[src/rtl/membus_arbiter_if.sv]
// Video memory bus bundle: CPU byte port, two read-only layer ports, RAM/ROM ports.
// No latency of its own; it only carries wires.
// Initiators hold requests until ack; the arbiter side never stalls an ack.
interface membus_arbiter_if;
  // CPU register-bus port
  logic [17:0] cpu_addr;
  logic [7:0]  cpu_wrdata;
  logic        cpu_write;
  logic        cpu_strobe;
  logic        cpu_ack;
  logic [7:0]  cpu_rddata;
  // layer renderer ports (read-only)
  logic [17:0] l0_addr;
  logic        l0_strobe;
  logic        l0_ack;
  logic [17:0] l1_addr;
  logic        l1_strobe;
  logic        l1_ack;
  logic [31:0] bus_rddata;
  // memory side
  logic [14:0] ram_addr;
  logic [31:0] ram_wrdata;
  logic [3:0]  ram_bytesel;
  logic        ram_write;
  logic [31:0] ram_rddata;
  logic [9:0]  rom_addr;
  logic [31:0] rom_rddata;

  // arbiter side
  modport slave (
    input  cpu_addr, cpu_wrdata, cpu_write, cpu_strobe,
    input  l0_addr, l0_strobe, l1_addr, l1_strobe,
    input  ram_rddata, rom_rddata,
    output cpu_ack, cpu_rddata, l0_ack, l1_ack, bus_rddata,
    output ram_addr, ram_wrdata, ram_bytesel, ram_write, rom_addr
  );

  // initiator / memory-model side
  modport master (
    output cpu_addr, cpu_wrdata, cpu_write, cpu_strobe,
    output l0_addr, l0_strobe, l1_addr, l1_strobe,
    output ram_rddata, rom_rddata,
    input  cpu_ack, cpu_rddata, l0_ack, l1_ack, bus_rddata,
    input  ram_addr, ram_wrdata, ram_bytesel, ram_write, rom_addr
  );
endinterface

[src/rtl/membus_arbiter.sv]
// Single-grant arbiter/responder for video RAM + char ROM shared by CPU and two layers.
// Grant is combinational in cycle N; ack and read data appear in cycle N+1 only.
// No backpressure: a granted access always completes; starving layers preempt the CPU.
module membus_arbiter #(
  parameter int STARVE_LIMIT = 4
) (
  input  logic             clk25,
  input  logic             reset,
  membus_arbiter_if.slave  bus
);

  typedef enum logic [1:0] {GNT_NONE, GNT_CPU, GNT_L0, GNT_L1} gnt_t;
  typedef enum logic [1:0] {SEL_NONE, SEL_RAM, SEL_ROM} sel_t;

  localparam logic [3:0] LIMIT = 4'(STARVE_LIMIT);

  // registered state: what was granted last cycle and how to return its data
  gnt_t       gnt_q, gnt_d;
  sel_t       sel_q, sel_d;
  logic [1:0] lane_q, lane_d;
  logic       rr_q, rr_d;        // last granted layer: 0 = l0, 1 = l1
  logic [3:0] wait0_q, wait0_d;
  logic [3:0] wait1_q, wait1_d;

  logic        elig_cpu, elig0, elig1;
  logic        starve0, starve1;
  logic [17:0] gaddr;
  logic [31:0] rd_word;
  logic [7:0]  cpu_byte;

  // A port just granted must sit out one cycle, so its strobe in the ack cycle is ignored.
  always_comb begin
    elig_cpu = bus.cpu_strobe && (gnt_q != GNT_CPU);
    elig0    = bus.l0_strobe  && (gnt_q != GNT_L0);
    elig1    = bus.l1_strobe  && (gnt_q != GNT_L1);
    starve0  = elig0 && (wait0_q == LIMIT);
    starve1  = elig1 && (wait1_q == LIMIT);
  end

  // Grant priority: starving layer, then CPU, then any layer; ties between layers go round-robin.
  always_comb begin
    gnt_d = GNT_NONE;
    if (starve0 || starve1) begin
      if (starve0 && starve1)
        gnt_d = rr_q ? GNT_L0 : GNT_L1;
      else
        gnt_d = starve0 ? GNT_L0 : GNT_L1;
    end else if (elig_cpu) begin
      gnt_d = GNT_CPU;
    end else if (elig0 || elig1) begin
      if (elig0 && elig1)
        gnt_d = rr_q ? GNT_L0 : GNT_L1;
      else
        gnt_d = elig0 ? GNT_L0 : GNT_L1;
    end
  end

  // Route the granted address and decode which memory it targets.
  always_comb begin
    gaddr = '0;
    case (gnt_d)
      GNT_CPU: gaddr = bus.cpu_addr;
      GNT_L0:  gaddr = bus.l0_addr;
      GNT_L1:  gaddr = bus.l1_addr;
      default: gaddr = '0;
    endcase
    sel_d  = SEL_NONE;
    if (gnt_d != GNT_NONE) begin
      if (!gaddr[17])
        sel_d = SEL_RAM;
      else if (gaddr[17:12] == 6'b100000)
        sel_d = SEL_ROM;
    end
    lane_d = gaddr[1:0];
  end

  // Round-robin pointer follows the last layer actually granted.
  always_comb begin
    rr_d = rr_q;
    if (gnt_d == GNT_L0)
      rr_d = 1'b0;
    else if (gnt_d == GNT_L1)
      rr_d = 1'b1;
  end

  // Wait counters: count lost eligible cycles, saturate at the limit, hold through ack cycles.
  always_comb begin
    wait0_d = wait0_q;
    if (!bus.l0_strobe || gnt_d == GNT_L0)
      wait0_d = '0;
    else if (elig0 && wait0_q < LIMIT)
      wait0_d = wait0_q + 4'd1;

    wait1_d = wait1_q;
    if (!bus.l1_strobe || gnt_d == GNT_L1)
      wait1_d = '0;
    else if (elig1 && wait1_q < LIMIT)
      wait1_d = wait1_q + 4'd1;
  end

  // State register; reset drops any pending ack and points round-robin at l1.
  always_ff @(posedge clk25 or posedge reset) begin
    if (reset) begin
      gnt_q   <= GNT_NONE;
      sel_q   <= SEL_NONE;
      lane_q  <= 2'd0;
      rr_q    <= 1'b1;
      wait0_q <= 4'd0;
      wait1_q <= 4'd0;
    end else begin
      gnt_q   <= gnt_d;
      sel_q   <= sel_d;
      lane_q  <= lane_d;
      rr_q    <= rr_d;
      wait0_q <= wait0_d;
      wait1_q <= wait1_d;
    end
  end

  // Memory-side drive: addresses and byte select are zero when nothing is granted.
  assign bus.ram_addr    = gaddr[16:2];
  assign bus.rom_addr    = gaddr[11:2];
  assign bus.ram_bytesel = (gnt_d != GNT_NONE) ? (4'b0001 << gaddr[1:0]) : 4'b0000;
  assign bus.ram_wrdata  = {4{bus.cpu_wrdata}};
  assign bus.ram_write   = (gnt_d == GNT_CPU) && bus.cpu_write && (sel_d == SEL_RAM);

  // Return path: memories answer one cycle later, steered by the registered select.
  always_comb begin
    rd_word = 32'd0;
    if (sel_q == SEL_RAM)
      rd_word = bus.ram_rddata;
    else if (sel_q == SEL_ROM)
      rd_word = bus.rom_rddata;
  end

  // CPU sees only the byte lane it addressed.
  always_comb begin
    cpu_byte = 8'd0;
    case (lane_q)
      2'd0: cpu_byte = rd_word[7:0];
      2'd1: cpu_byte = rd_word[15:8];
      2'd2: cpu_byte = rd_word[23:16];
      2'd3: cpu_byte = rd_word[31:24];
      default: cpu_byte = 8'd0;
    endcase
  end

  assign bus.cpu_ack    = (gnt_q == GNT_CPU);
  assign bus.l0_ack     = (gnt_q == GNT_L0);
  assign bus.l1_ack     = (gnt_q == GNT_L1);
  assign bus.cpu_rddata = cpu_byte;
  assign bus.bus_rddata = rd_word;

  // Only one initiator can be acknowledged per cycle.
  ack_onehot: assert property (@(posedge clk25) disable iff (reset)
    $onehot0({bus.cpu_ack, bus.l0_ack, bus.l1_ack}));

  // Writes only ever come from a CPU grant.
  write_from_cpu: assert property (@(posedge clk25) disable iff (reset)
    bus.ram_write |-> (bus.cpu_strobe && bus.cpu_write));

endmodule
[src/flat_wrapper.sv]
// flat-port wrapper written by rule: the top's interface ports become plain ports
module membus_arbiter_flat 
#(
  parameter int STARVE_LIMIT = 4
)
  (clk25, reset, bus_cpu_addr, bus_cpu_wrdata, bus_cpu_write, bus_cpu_strobe, bus_l0_addr, bus_l0_strobe, bus_l1_addr, bus_l1_strobe, bus_ram_rddata, bus_rom_rddata, bus_cpu_ack, bus_cpu_rddata, bus_l0_ack, bus_l1_ack, bus_bus_rddata, bus_ram_addr, bus_ram_wrdata, bus_ram_bytesel, bus_ram_write, bus_rom_addr);
  membus_arbiter_if bus_i ();
  input  logic clk25;
  input  logic reset;
  input wire logic [$bits(bus_i.cpu_addr)-1:0] bus_cpu_addr;
  input wire logic [$bits(bus_i.cpu_wrdata)-1:0] bus_cpu_wrdata;
  input wire logic [$bits(bus_i.cpu_write)-1:0] bus_cpu_write;
  input wire logic [$bits(bus_i.cpu_strobe)-1:0] bus_cpu_strobe;
  input wire logic [$bits(bus_i.l0_addr)-1:0] bus_l0_addr;
  input wire logic [$bits(bus_i.l0_strobe)-1:0] bus_l0_strobe;
  input wire logic [$bits(bus_i.l1_addr)-1:0] bus_l1_addr;
  input wire logic [$bits(bus_i.l1_strobe)-1:0] bus_l1_strobe;
  input wire logic [$bits(bus_i.ram_rddata)-1:0] bus_ram_rddata;
  input wire logic [$bits(bus_i.rom_rddata)-1:0] bus_rom_rddata;
  output wire logic [$bits(bus_i.cpu_ack)-1:0] bus_cpu_ack;
  output wire logic [$bits(bus_i.cpu_rddata)-1:0] bus_cpu_rddata;
  output wire logic [$bits(bus_i.l0_ack)-1:0] bus_l0_ack;
  output wire logic [$bits(bus_i.l1_ack)-1:0] bus_l1_ack;
  output wire logic [$bits(bus_i.bus_rddata)-1:0] bus_bus_rddata;
  output wire logic [$bits(bus_i.ram_addr)-1:0] bus_ram_addr;
  output wire logic [$bits(bus_i.ram_wrdata)-1:0] bus_ram_wrdata;
  output wire logic [$bits(bus_i.ram_bytesel)-1:0] bus_ram_bytesel;
  output wire logic [$bits(bus_i.ram_write)-1:0] bus_ram_write;
  output wire logic [$bits(bus_i.rom_addr)-1:0] bus_rom_addr;
  assign bus_i.cpu_addr = bus_cpu_addr;
  assign bus_i.cpu_wrdata = bus_cpu_wrdata;
  assign bus_i.cpu_write = bus_cpu_write;
  assign bus_i.cpu_strobe = bus_cpu_strobe;
  assign bus_i.l0_addr = bus_l0_addr;
  assign bus_i.l0_strobe = bus_l0_strobe;
  assign bus_i.l1_addr = bus_l1_addr;
  assign bus_i.l1_strobe = bus_l1_strobe;
  assign bus_i.ram_rddata = bus_ram_rddata;
  assign bus_i.rom_rddata = bus_rom_rddata;
  assign bus_cpu_ack = bus_i.cpu_ack;
  assign bus_cpu_rddata = bus_i.cpu_rddata;
  assign bus_l0_ack = bus_i.l0_ack;
  assign bus_l1_ack = bus_i.l1_ack;
  assign bus_bus_rddata = bus_i.bus_rddata;
  assign bus_ram_addr = bus_i.ram_addr;
  assign bus_ram_wrdata = bus_i.ram_wrdata;
  assign bus_ram_bytesel = bus_i.ram_bytesel;
  assign bus_ram_write = bus_i.ram_write;
  assign bus_rom_addr = bus_i.rom_addr;
  membus_arbiter #(.STARVE_LIMIT(STARVE_LIMIT)) u_core (.clk25(clk25), .reset(reset), .bus(bus_i));
endmodule
[config.mk]
export PLATFORM = asap7
export DESIGN_NAME = membus_arbiter_flat
export DESIGN_NICKNAME = d
export VERILOG_FILES = /design/src/rtl/membus_arbiter_if.sv /design/src/rtl/membus_arbiter.sv /design/src/flat_wrapper.sv
export SDC_FILE = /design/constraint.sdc
export NUM_CORES = 1
export LEC_CHECK = 0
export ABC_AREA = 1
export BUFFER_PORTS_ARGS = -buffer_cell BUFx2_ASAP7_75t_R
export CAP_MARGIN = 15
export CORE_MARGIN = 1.5
export CORE_UTILIZATION = 37
export CORNER = TC
export DETAILED_ROUTE_END_ITERATION = 6
export PLACE_DENSITY_LB_ADDON = 0.08
export SLEW_MARGIN = 20
export SYNTH_ARGS = -nofsm -noshare
export SYNTH_HDL_FRONTEND = slang
export SYNTH_SLANG_ARGS = --single-unit
[constraint.sdc]
# times in ps, capacitances in fF
create_clock -name clk25 -period 380 [get_ports clk25]
set_clock_uncertainty 10 [all_clocks]
set_input_delay 76 -clock clk25 [delete_from_list [all_inputs] [get_ports clk25]]
set_output_delay 76 -clock clk25 [all_outputs]
set_load 1 [all_outputs]
==> run summary, run 1 <==
STATUS
---------------------------------------------------------------------------------------
Result of the run                                                          finished with violations
Violated checks                                                            negative setup slack

POWER
---------------------------------------------------------------------------------------
Peak supply drop                                                                2.64 mV
Final Power                                                                      535 uW
Share of total power in the clock network                                          4.8%
Switching power as a share of total power                                         43.9%
Gate power share                                                                  84.7%
Power density relative to cell area                                        9940 mW/mm^2
Internal power summed over all cells                                             300 uW
Leakage component of the power                                                  47.1 nW
Switching Power                                                                  235 uW
Part of the power in registers                                                    10.4%

LAYOUT
---------------------------------------------------------------------------------------
Number of fill cells in the layout                                                  549
Layout cell share with drive strength beyond 1                                    59.1%
Most used cells in the layout excluding fill and tap cells                 177 x BUFx2_ASAP7_75t_R, 79 x BUFx3_ASAP7_75t_R, 34 x AND3x1_ASAP7_75t_R, 33 x AO22x1_ASAP7_75t_R, 22 x INVx1_ASAP7_75t_R
Final Net Count                                                                     654
Antenna diode count                                                                   0
Area delta synth->final                                                           56.2%
Most common cell after layout, fill and taps aside                         BUFx2_ASAP7_75t_R
Layout Cell Area excl Fill                                                    53.8 um^2

CLOCKING
---------------------------------------------------------------------------------------
CTS tree                                                                          built
CTS buffer count                                                                      3
Clock buffer depth                                                                    2
Clk root buf                                                               BUFx2_ASAP7_75t_R
Clock slew at reported path FFs                                                   29 ps
Cts hold-fix bufs                                                                     0
CTS sink count                                                                       15
Clock latency of the later-clocked register in the worst-skew pair                44 ps
Depth of the CTS H-tree                                                               1

CRITICAL PATH
---------------------------------------------------------------------------------------
Crit Path Category                                                         flop to output port
Setup crit start kind                                                              flop
Length in cells of the worst reg-to-reg path                                         15
Endpoint arrival time on the critical path                                       372 ps
Data required time of the worst path                                             294 ps
Top fanout value on the critical path                                                 6
Ordered cell list for the critical path                                    INVx4 > AOI21x1 > NAND2x2 > BUFx6f > NAND3x2 > INVx4 > NOR2x2 > NAND2x1 > NAND2x1 > AOI21x1 > NAND2x1 > NOR2x1 > BUFx3
Cell with the most instances on the worst path                             NAND2x1_ASAP7_75t_R
Delay of the slowest cell on the worst path                                       82 ps
Max stage delay cell, worst path                                           DFFASRHQNx1_ASAP7_75t_R
Worst Setup End Kind                                                        output port

ROUTING
---------------------------------------------------------------------------------------
M4 wire length                                                                   170 um
Routed wire length                                                              1.18 mm
M2 routed wirelength after detailed routing                                      419 um
Number of violations reported at the end of detailed-routing iteration 0             44
Routed via count divided by cell count                                             6.16
Via count                                                                          3642
Antenna-violating nets left                                                           0
Total DRC errors in the routed layout                                                 0
Detailed-routed wire length on M3                                                485 um
Number of iterations in the first detailed-routing pass                               4
Routed length per instance                                                      2.00 um

GLOBAL ROUTE
---------------------------------------------------------------------------------------
Total gr overflow                                                                     0
Largest net degree at the start of global routing                                    33
Total global routing track utilization                                            8.19%
Number of global-route vias before repair                                          3421
Wire length of the first global-routing pass                                    1.75 mm

YOSYS
---------------------------------------------------------------------------------------
Cell variety after synth                                                             29
Fraction of synthesized cell area taken by the top area cell type                 16.5%
Area of the mapped netlist                                                    34.5 um^2
Portion of the post-synthesis area used by sequential elements                    16.5%
Library cell occupying the most area in the post-synthesis netlist         DFFASRHQNx1_ASAP7_75t_R
Number of instances in the synthesized netlist                                      311
Yosys warning total                                                                   1
Total of flip-flops plus latches after synthesis                                     15
Average instance area after synthesis                                        0.111 um^2
Area contributors post-synth                                               DFFASRHQNx1_ASAP7_75t_R 17%, AO22x1_ASAP7_75t_R 16%, BUFx2_ASAP7_75t_R 14%

FLOORPLANNING
---------------------------------------------------------------------------------------
Total core area                                                               90.8 um^2
Area of the die                                                                160 um^2
Placement Rows                                                                       35
Count of boundary I/O pins                                                          237
Initial core utilization                                                          37.9%
Chip Height                                                                     12.6 um
Die W                                                                           12.6 um

TIMING
---------------------------------------------------------------------------------------
Final worst hold slack                                                          46.5 ps
Number of failing setup endpoints in the final timing report                         31
Final worst-path cycle share                                                       121%
Unrepaired setup endpoints after global routing                                     yes
Least-Margin Pin Slew                                                            127 ps
Setup TNS Final                                                                -2058 ps
Max Clk Rate                                                                   2.18 GHz
Worst slew margin                                                                 60.3%
Total count of hold-check failures in the final report                                0
Pins Over Slew Limit                                                                  0
Final min period                                                                 458 ps
Setup slack after layout                                                       -78.0 ps

PLACE
---------------------------------------------------------------------------------------
HPWL after detailed placement                                                   1.01 mm
I/O Buffers                                                                         196
Standard cell area after detailed placement                                   50.3 um^2
Post-Place Worst Slack                                                         -43.0 ps
Final estimated routing congestion in global placement                            0.529

RUN
---------------------------------------------------------------------------------------
MaxCap Viol Count                                                                     0

WORST HOLD PATH
---------------------------------------------------------------------------------------
Path type of the worst min-delay path                                      input pin to asynchronous set/reset pin

-- cells by family (layout without fill, tap and decap cells) --
kind of cell / Yosys count / in the layout / share of synthesized area (%)
other cells: 1 / 15 / 0.127
xor+xnor: 2 / 2 / 0.931
flops: 15 / 15 / 16.5
simple gates: 111 / 112 / 34.4
buf+inv: 102 / 297 / 20.7
compound gates: 80 / 80 / 27.3
-- final cells by class --
class	count	area [um^2]	area share [%]
multi-input combinational	194	22.4	41.6
inverter	29	1.47	2.74
sequential	15	5.69	10.6
timing repair buffer	264	21.3	39.5
tap	70	2.04	3.79
tie	15	0.656	1.22
clock buffer	4	0.292	0.542
-- cell usage after synthesis --
cell type,n
NOR2x2_ASAP7_75t_R,2
BUFx2_ASAP7_75t_R,68
TIEHIx1_ASAP7_75t_R,1
AND2x2_ASAP7_75t_R,4
OR2x2_ASAP7_75t_R,1
DFFASRHQNx1_ASAP7_75t_R,15
BUFx3_ASAP7_75t_R,2
NOR2x1_ASAP7_75t_R,21
AO22x1_ASAP7_75t_R,42
AO21x1_ASAP7_75t_R,20
AND3x1_ASAP7_75t_R,34
INVx4_ASAP7_75t_R,2
NAND2x2_ASAP7_75t_R,4
AND4x1_ASAP7_75t_R,2
AOI211x1_ASAP7_75t_R,1
NAND3x1_ASAP7_75t_R,9
INVx3_ASAP7_75t_R,2
BUFx12f_ASAP7_75t_R,1
OAI21x1_ASAP7_75t_R,10
NOR3x1_ASAP7_75t_R,7
BUFx6f_ASAP7_75t_R,2
NAND3x2_ASAP7_75t_R,3
NAND2x1_ASAP7_75t_R,15
INVx1_ASAP7_75t_R,23
INVx2_ASAP7_75t_R,2
OR3x1_ASAP7_75t_R,9
XOR2x2_ASAP7_75t_R,2
AOI21x1_ASAP7_75t_R,6
OA21x2_ASAP7_75t_R,1
-- sequential cells by signal (all words and copies together) (netlist names) --
name / flops
u_core.gnt_q: 2
u_core.lane_q: 2
u_core.rr_q: 1
u_core.sel_q: 2
u_core.wait0_q: 4
u_core.wait1_q: 4
-- path summary, 6_finish.rpt --
path	from	endpoint	slack (ps)
max	u_core.gnt_q[1]	bus_ram_bytesel[0]	-78
min	reset	u_core.lane_q[0]	46
max reg2reg	u_core.gnt_q[1]	u_core.sel_q[1]	-6
min reg2reg	u_core.wait1_q[2]	u_core.wait1_q[2]	73
max in group asynchronous	reset	u_core.rr_q	252
min in group clk25	bus_cpu_addr[0]	u_core.lane_q[0]	54
-- through the flow --
step,std cells,util [%]
after floorplan,325,-
after global placement,569,55.4
after detailed placement,569,55.4
after CTS,582,57.2
after global routing,591,59.2
final,591,59.2
-- power by group through the flow --
stage | Sequential [mW] | Clock [mW] | Combinational [mW]
2_1_floorplan | 0.0551 | 0 | 0.286
3_3_place_gp | 0.0564 | 0 | 0.405
3_5_place_dp | 0.0566 | 0 | 0.406
4_1_cts | 0.0557 | 0.0262 | 0.423
5_1_grt | 0.0567 | 0.0280 | 0.476
6_report | 0.0559 | 0.0258 | 0.453
-- worst max-delay path: cells and delay by family, from the launching register on --
| family | cells | cell delay (ps) |
|---|---|---|
| buf+inv | 4 | 75 |
| simple gates | 7 | 114 |
| compound gates | 2 | 54 |
| flops | 1 | 82 |
-- layer usage --
layer / part of all wire [%] / global-route usage (%) / up-vias
M7: 0 / 0 / -
M6: 0.25 / 0.192 / 8
M5: 8.9 / 3.59 / 31
M4: 14 / 4.37 / 119
M3: 41 / 14.7 / 288
M2: 35 / 17.7 / 1776
M1: - / - / 1420
-- what timing repair did --
item / CTS / global route
gates resized for setup: 13 / 44
endpoints found under the setup margin: 38 / 38
pin swaps: 11 / 10
setup buffers: 9 / 8
cloned: 0 / 3
No activity file was read; power rests on OpenSTA's default activity.
==> run 2, diff against run 1 <==
SETUP_SLACK_MARGIN = 30.0   (was unset)
==> run summary, run 2 (synthesized netlist as in run 1, its figures left out) <==
STATUS
---------------------------------------------------------------------------------------
Result of the run                                                          finished with violations
Violated checks                                                            negative setup slack

PLACE
---------------------------------------------------------------------------------------
Standard cell area after detailed placement                                   50.4 um^2
Post-Place Worst Slack                                                         -49.6 ps
Number of instances in the placed design                                            566
HPWL after detailed placement                                                   1.02 mm
I/O Buffers                                                                         196
Final estimated routing congestion in global placement                            0.502

ROUTING
---------------------------------------------------------------------------------------
Total DRC errors in the routed layout                                                 0
Number of violations reported at the end of detailed-routing iteration 0             17
Via count                                                                          3688
Routed wire length                                                              1.22 mm
Antenna-violating nets left                                                           0
Routed length per instance                                                      2.06 um
Number of iterations in the first detailed-routing pass                               4
Routed via count divided by cell count                                             6.24

FLOORPLANNING
---------------------------------------------------------------------------------------
Total core area                                                               90.8 um^2
Count of boundary I/O pins                                                          237
Area of the die                                                                160 um^2
Initial core utilization                                                          37.9%
Placement Rows                                                                       35
Die W                                                                           12.6 um
Chip Height                                                                     12.6 um

POWER
---------------------------------------------------------------------------------------
Peak supply drop                                                                2.73 mV
Leakage component of the power                                                  47.0 nW
Final Power                                                                      558 uW
Power density relative to cell area                                        10300 mW/mm^2

TIMING
---------------------------------------------------------------------------------------
Pins Over Slew Limit                                                                  0
Max Clk Rate                                                                   2.18 GHz
Worst slew margin                                                                 59.5%
Setup slack after layout                                                       -78.3 ps
Unrepaired setup endpoints after global routing                                     yes
Total count of hold-check failures in the final report                                0
Least-Margin Pin Slew                                                            130 ps
Number of failing setup endpoints in the final timing report                         30
Final worst hold slack                                                          46.1 ps
Setup TNS Final                                                                -2142 ps
Final min period                                                                 458 ps
Final worst-path cycle share                                                       121%

CLOCKING
---------------------------------------------------------------------------------------
Clock latency of the later-clocked register in the worst-skew pair                44 ps
CTS buffer count                                                                      3
Depth of the CTS H-tree                                                               1
Cts hold-fix bufs                                                                     0
Clk root buf                                                               BUFx2_ASAP7_75t_R
CTS sink count                                                                       15
Clock slew at reported path FFs                                                   29 ps
CTS tree                                                                          built
Clock buffer depth                                                                    2

LAYOUT
---------------------------------------------------------------------------------------
Finished Layout Cells                                                               591
Area delta synth->final                                                           57.3%
Most used cells in the layout excluding fill and tap cells                 167 x BUFx2_ASAP7_75t_R, 92 x BUFx3_ASAP7_75t_R, 34 x AND3x1_ASAP7_75t_R, 32 x AO22x1_ASAP7_75t_R, 21 x INVx1_ASAP7_75t_R
Layout Cell Area excl Fill                                                    54.2 um^2
Most common cell after layout, fill and taps aside                         BUFx2_ASAP7_75t_R
Final Net Count                                                                     654
Layout cell share with drive strength beyond 1                                    60.1%
Final core utilization                                                            59.7%
Antenna diode count                                                                   0
Registers with the most flip-flops                                         u_core.wait0_q x4, u_core.wait1_q x4

RUN
---------------------------------------------------------------------------------------
MaxCap Viol Count                                                                     0

WORST HOLD PATH
---------------------------------------------------------------------------------------
Path type of the worst min-delay path                                      input pin to asynchronous set/reset pin

CRITICAL PATH
---------------------------------------------------------------------------------------
Crit Path Category                                                         flop to output port
Worst Setup End Kind                                                        output port
Ordered cell list for the critical path                                    INVx4 > AOI21x1 > BUFx6f > OAI21x1 > NAND3x2 > INVx4 > BUFx3 > AND3x1 > NOR3x1 > INVx2 > AND2x2 > BUFx3
Max stage delay cell, worst path                                           DFFASRHQNx1_ASAP7_75t_R
Delay of the slowest cell on the worst path                                       82 ps
Setup crit start kind                                                              flop
Data required time of the worst path                                             294 ps
Top fanout value on the critical path                                                 5
Endpoint arrival time on the critical path                                       372 ps

GLOBAL ROUTE
---------------------------------------------------------------------------------------
Wire length of the first global-routing pass                                    1.86 mm
Largest net degree at the start of global routing                                    33
Number of global-route vias before repair                                          3545
Total gr overflow                                                                     0
Total global routing track utilization                                            8.77%

[run 2: changes by cell type in the layout (fill, tap and decap cells not counted), moves of 2 or more]
cell,change
BUFx6f_ASAP7_75t_R,-5
BUFx3_ASAP7_75t_R,+13
NAND3x1_ASAP7_75t_R,-3
BUFx2_ASAP7_75t_R,-10
NAND3x2_ASAP7_75t_R,+3
INVx2_ASAP7_75t_R,+2
[run 2: final cells by class]
type	count	area, um^2
clock buffers	4	0.423
fillers	564	36.6
inverters	29	1.47
tie cells	15	0.656
well taps	70	2.04
flip-flops and latches	15	5.69
repair buffers	264	21.1
multi-input cells	194	22.8
[run 2: worst max-delay path, delay by kind of cell, from the launching register on]
kind	cells	cell delay, ps
compound gates	2	39
flops	1	82
buf+inv	6	112
simple gates	4	93
[run 2: report_power, final]
group	internal (mW)	total [mW]	switching, mW
clock	0.0191	0.0349	0.0157
sequential	0.0469	0.0557	0.00881
combinational	0.250	0.467	0.217
[run 2: worst paths after layout]
check	start	to	slack (ps)	depth (start not counted)
setup reg to reg	u_core.gnt_q[1]	u_core.sel_q[1]	10	15
hold reg to reg	u_core.wait1_q[2]	u_core.wait1_q[2]	74	3
min in group clk25	bus_l1_strobe	u_core.wait1_q[1]	56	3
setup / recovery	u_core.gnt_q[1]	bus_ram_bytesel[2]	-78	12
hold / removal	reset	u_core.wait0_q[2]	46	2
max in group asynchronous	reset	u_core.rr_q	252	2
[run 2: timing repair]
item,4_1_cts,5_1_grt
setup buffers,11,7
cloned,2,1
pin swaps,11,12
setup endpoints to repair,40,42
resized for setup,51,13
[run 2: per-layer routing]
layer | wire, um | share of wire (%) | vias up | global-route usage, %
M2 | 429 | 35 | 1848 | 18.4
M4 | 145 | 12 | 127 | 3.54
M5 | 109 | 9.0 | 22 | 4.47
M1 | - | - | 1417 | -
M6 | 1 | 0.082 | 2 | 0.153
M3 | 531 | 44 | 272 | 16.6
M7 | 0 | 0 | - | 0
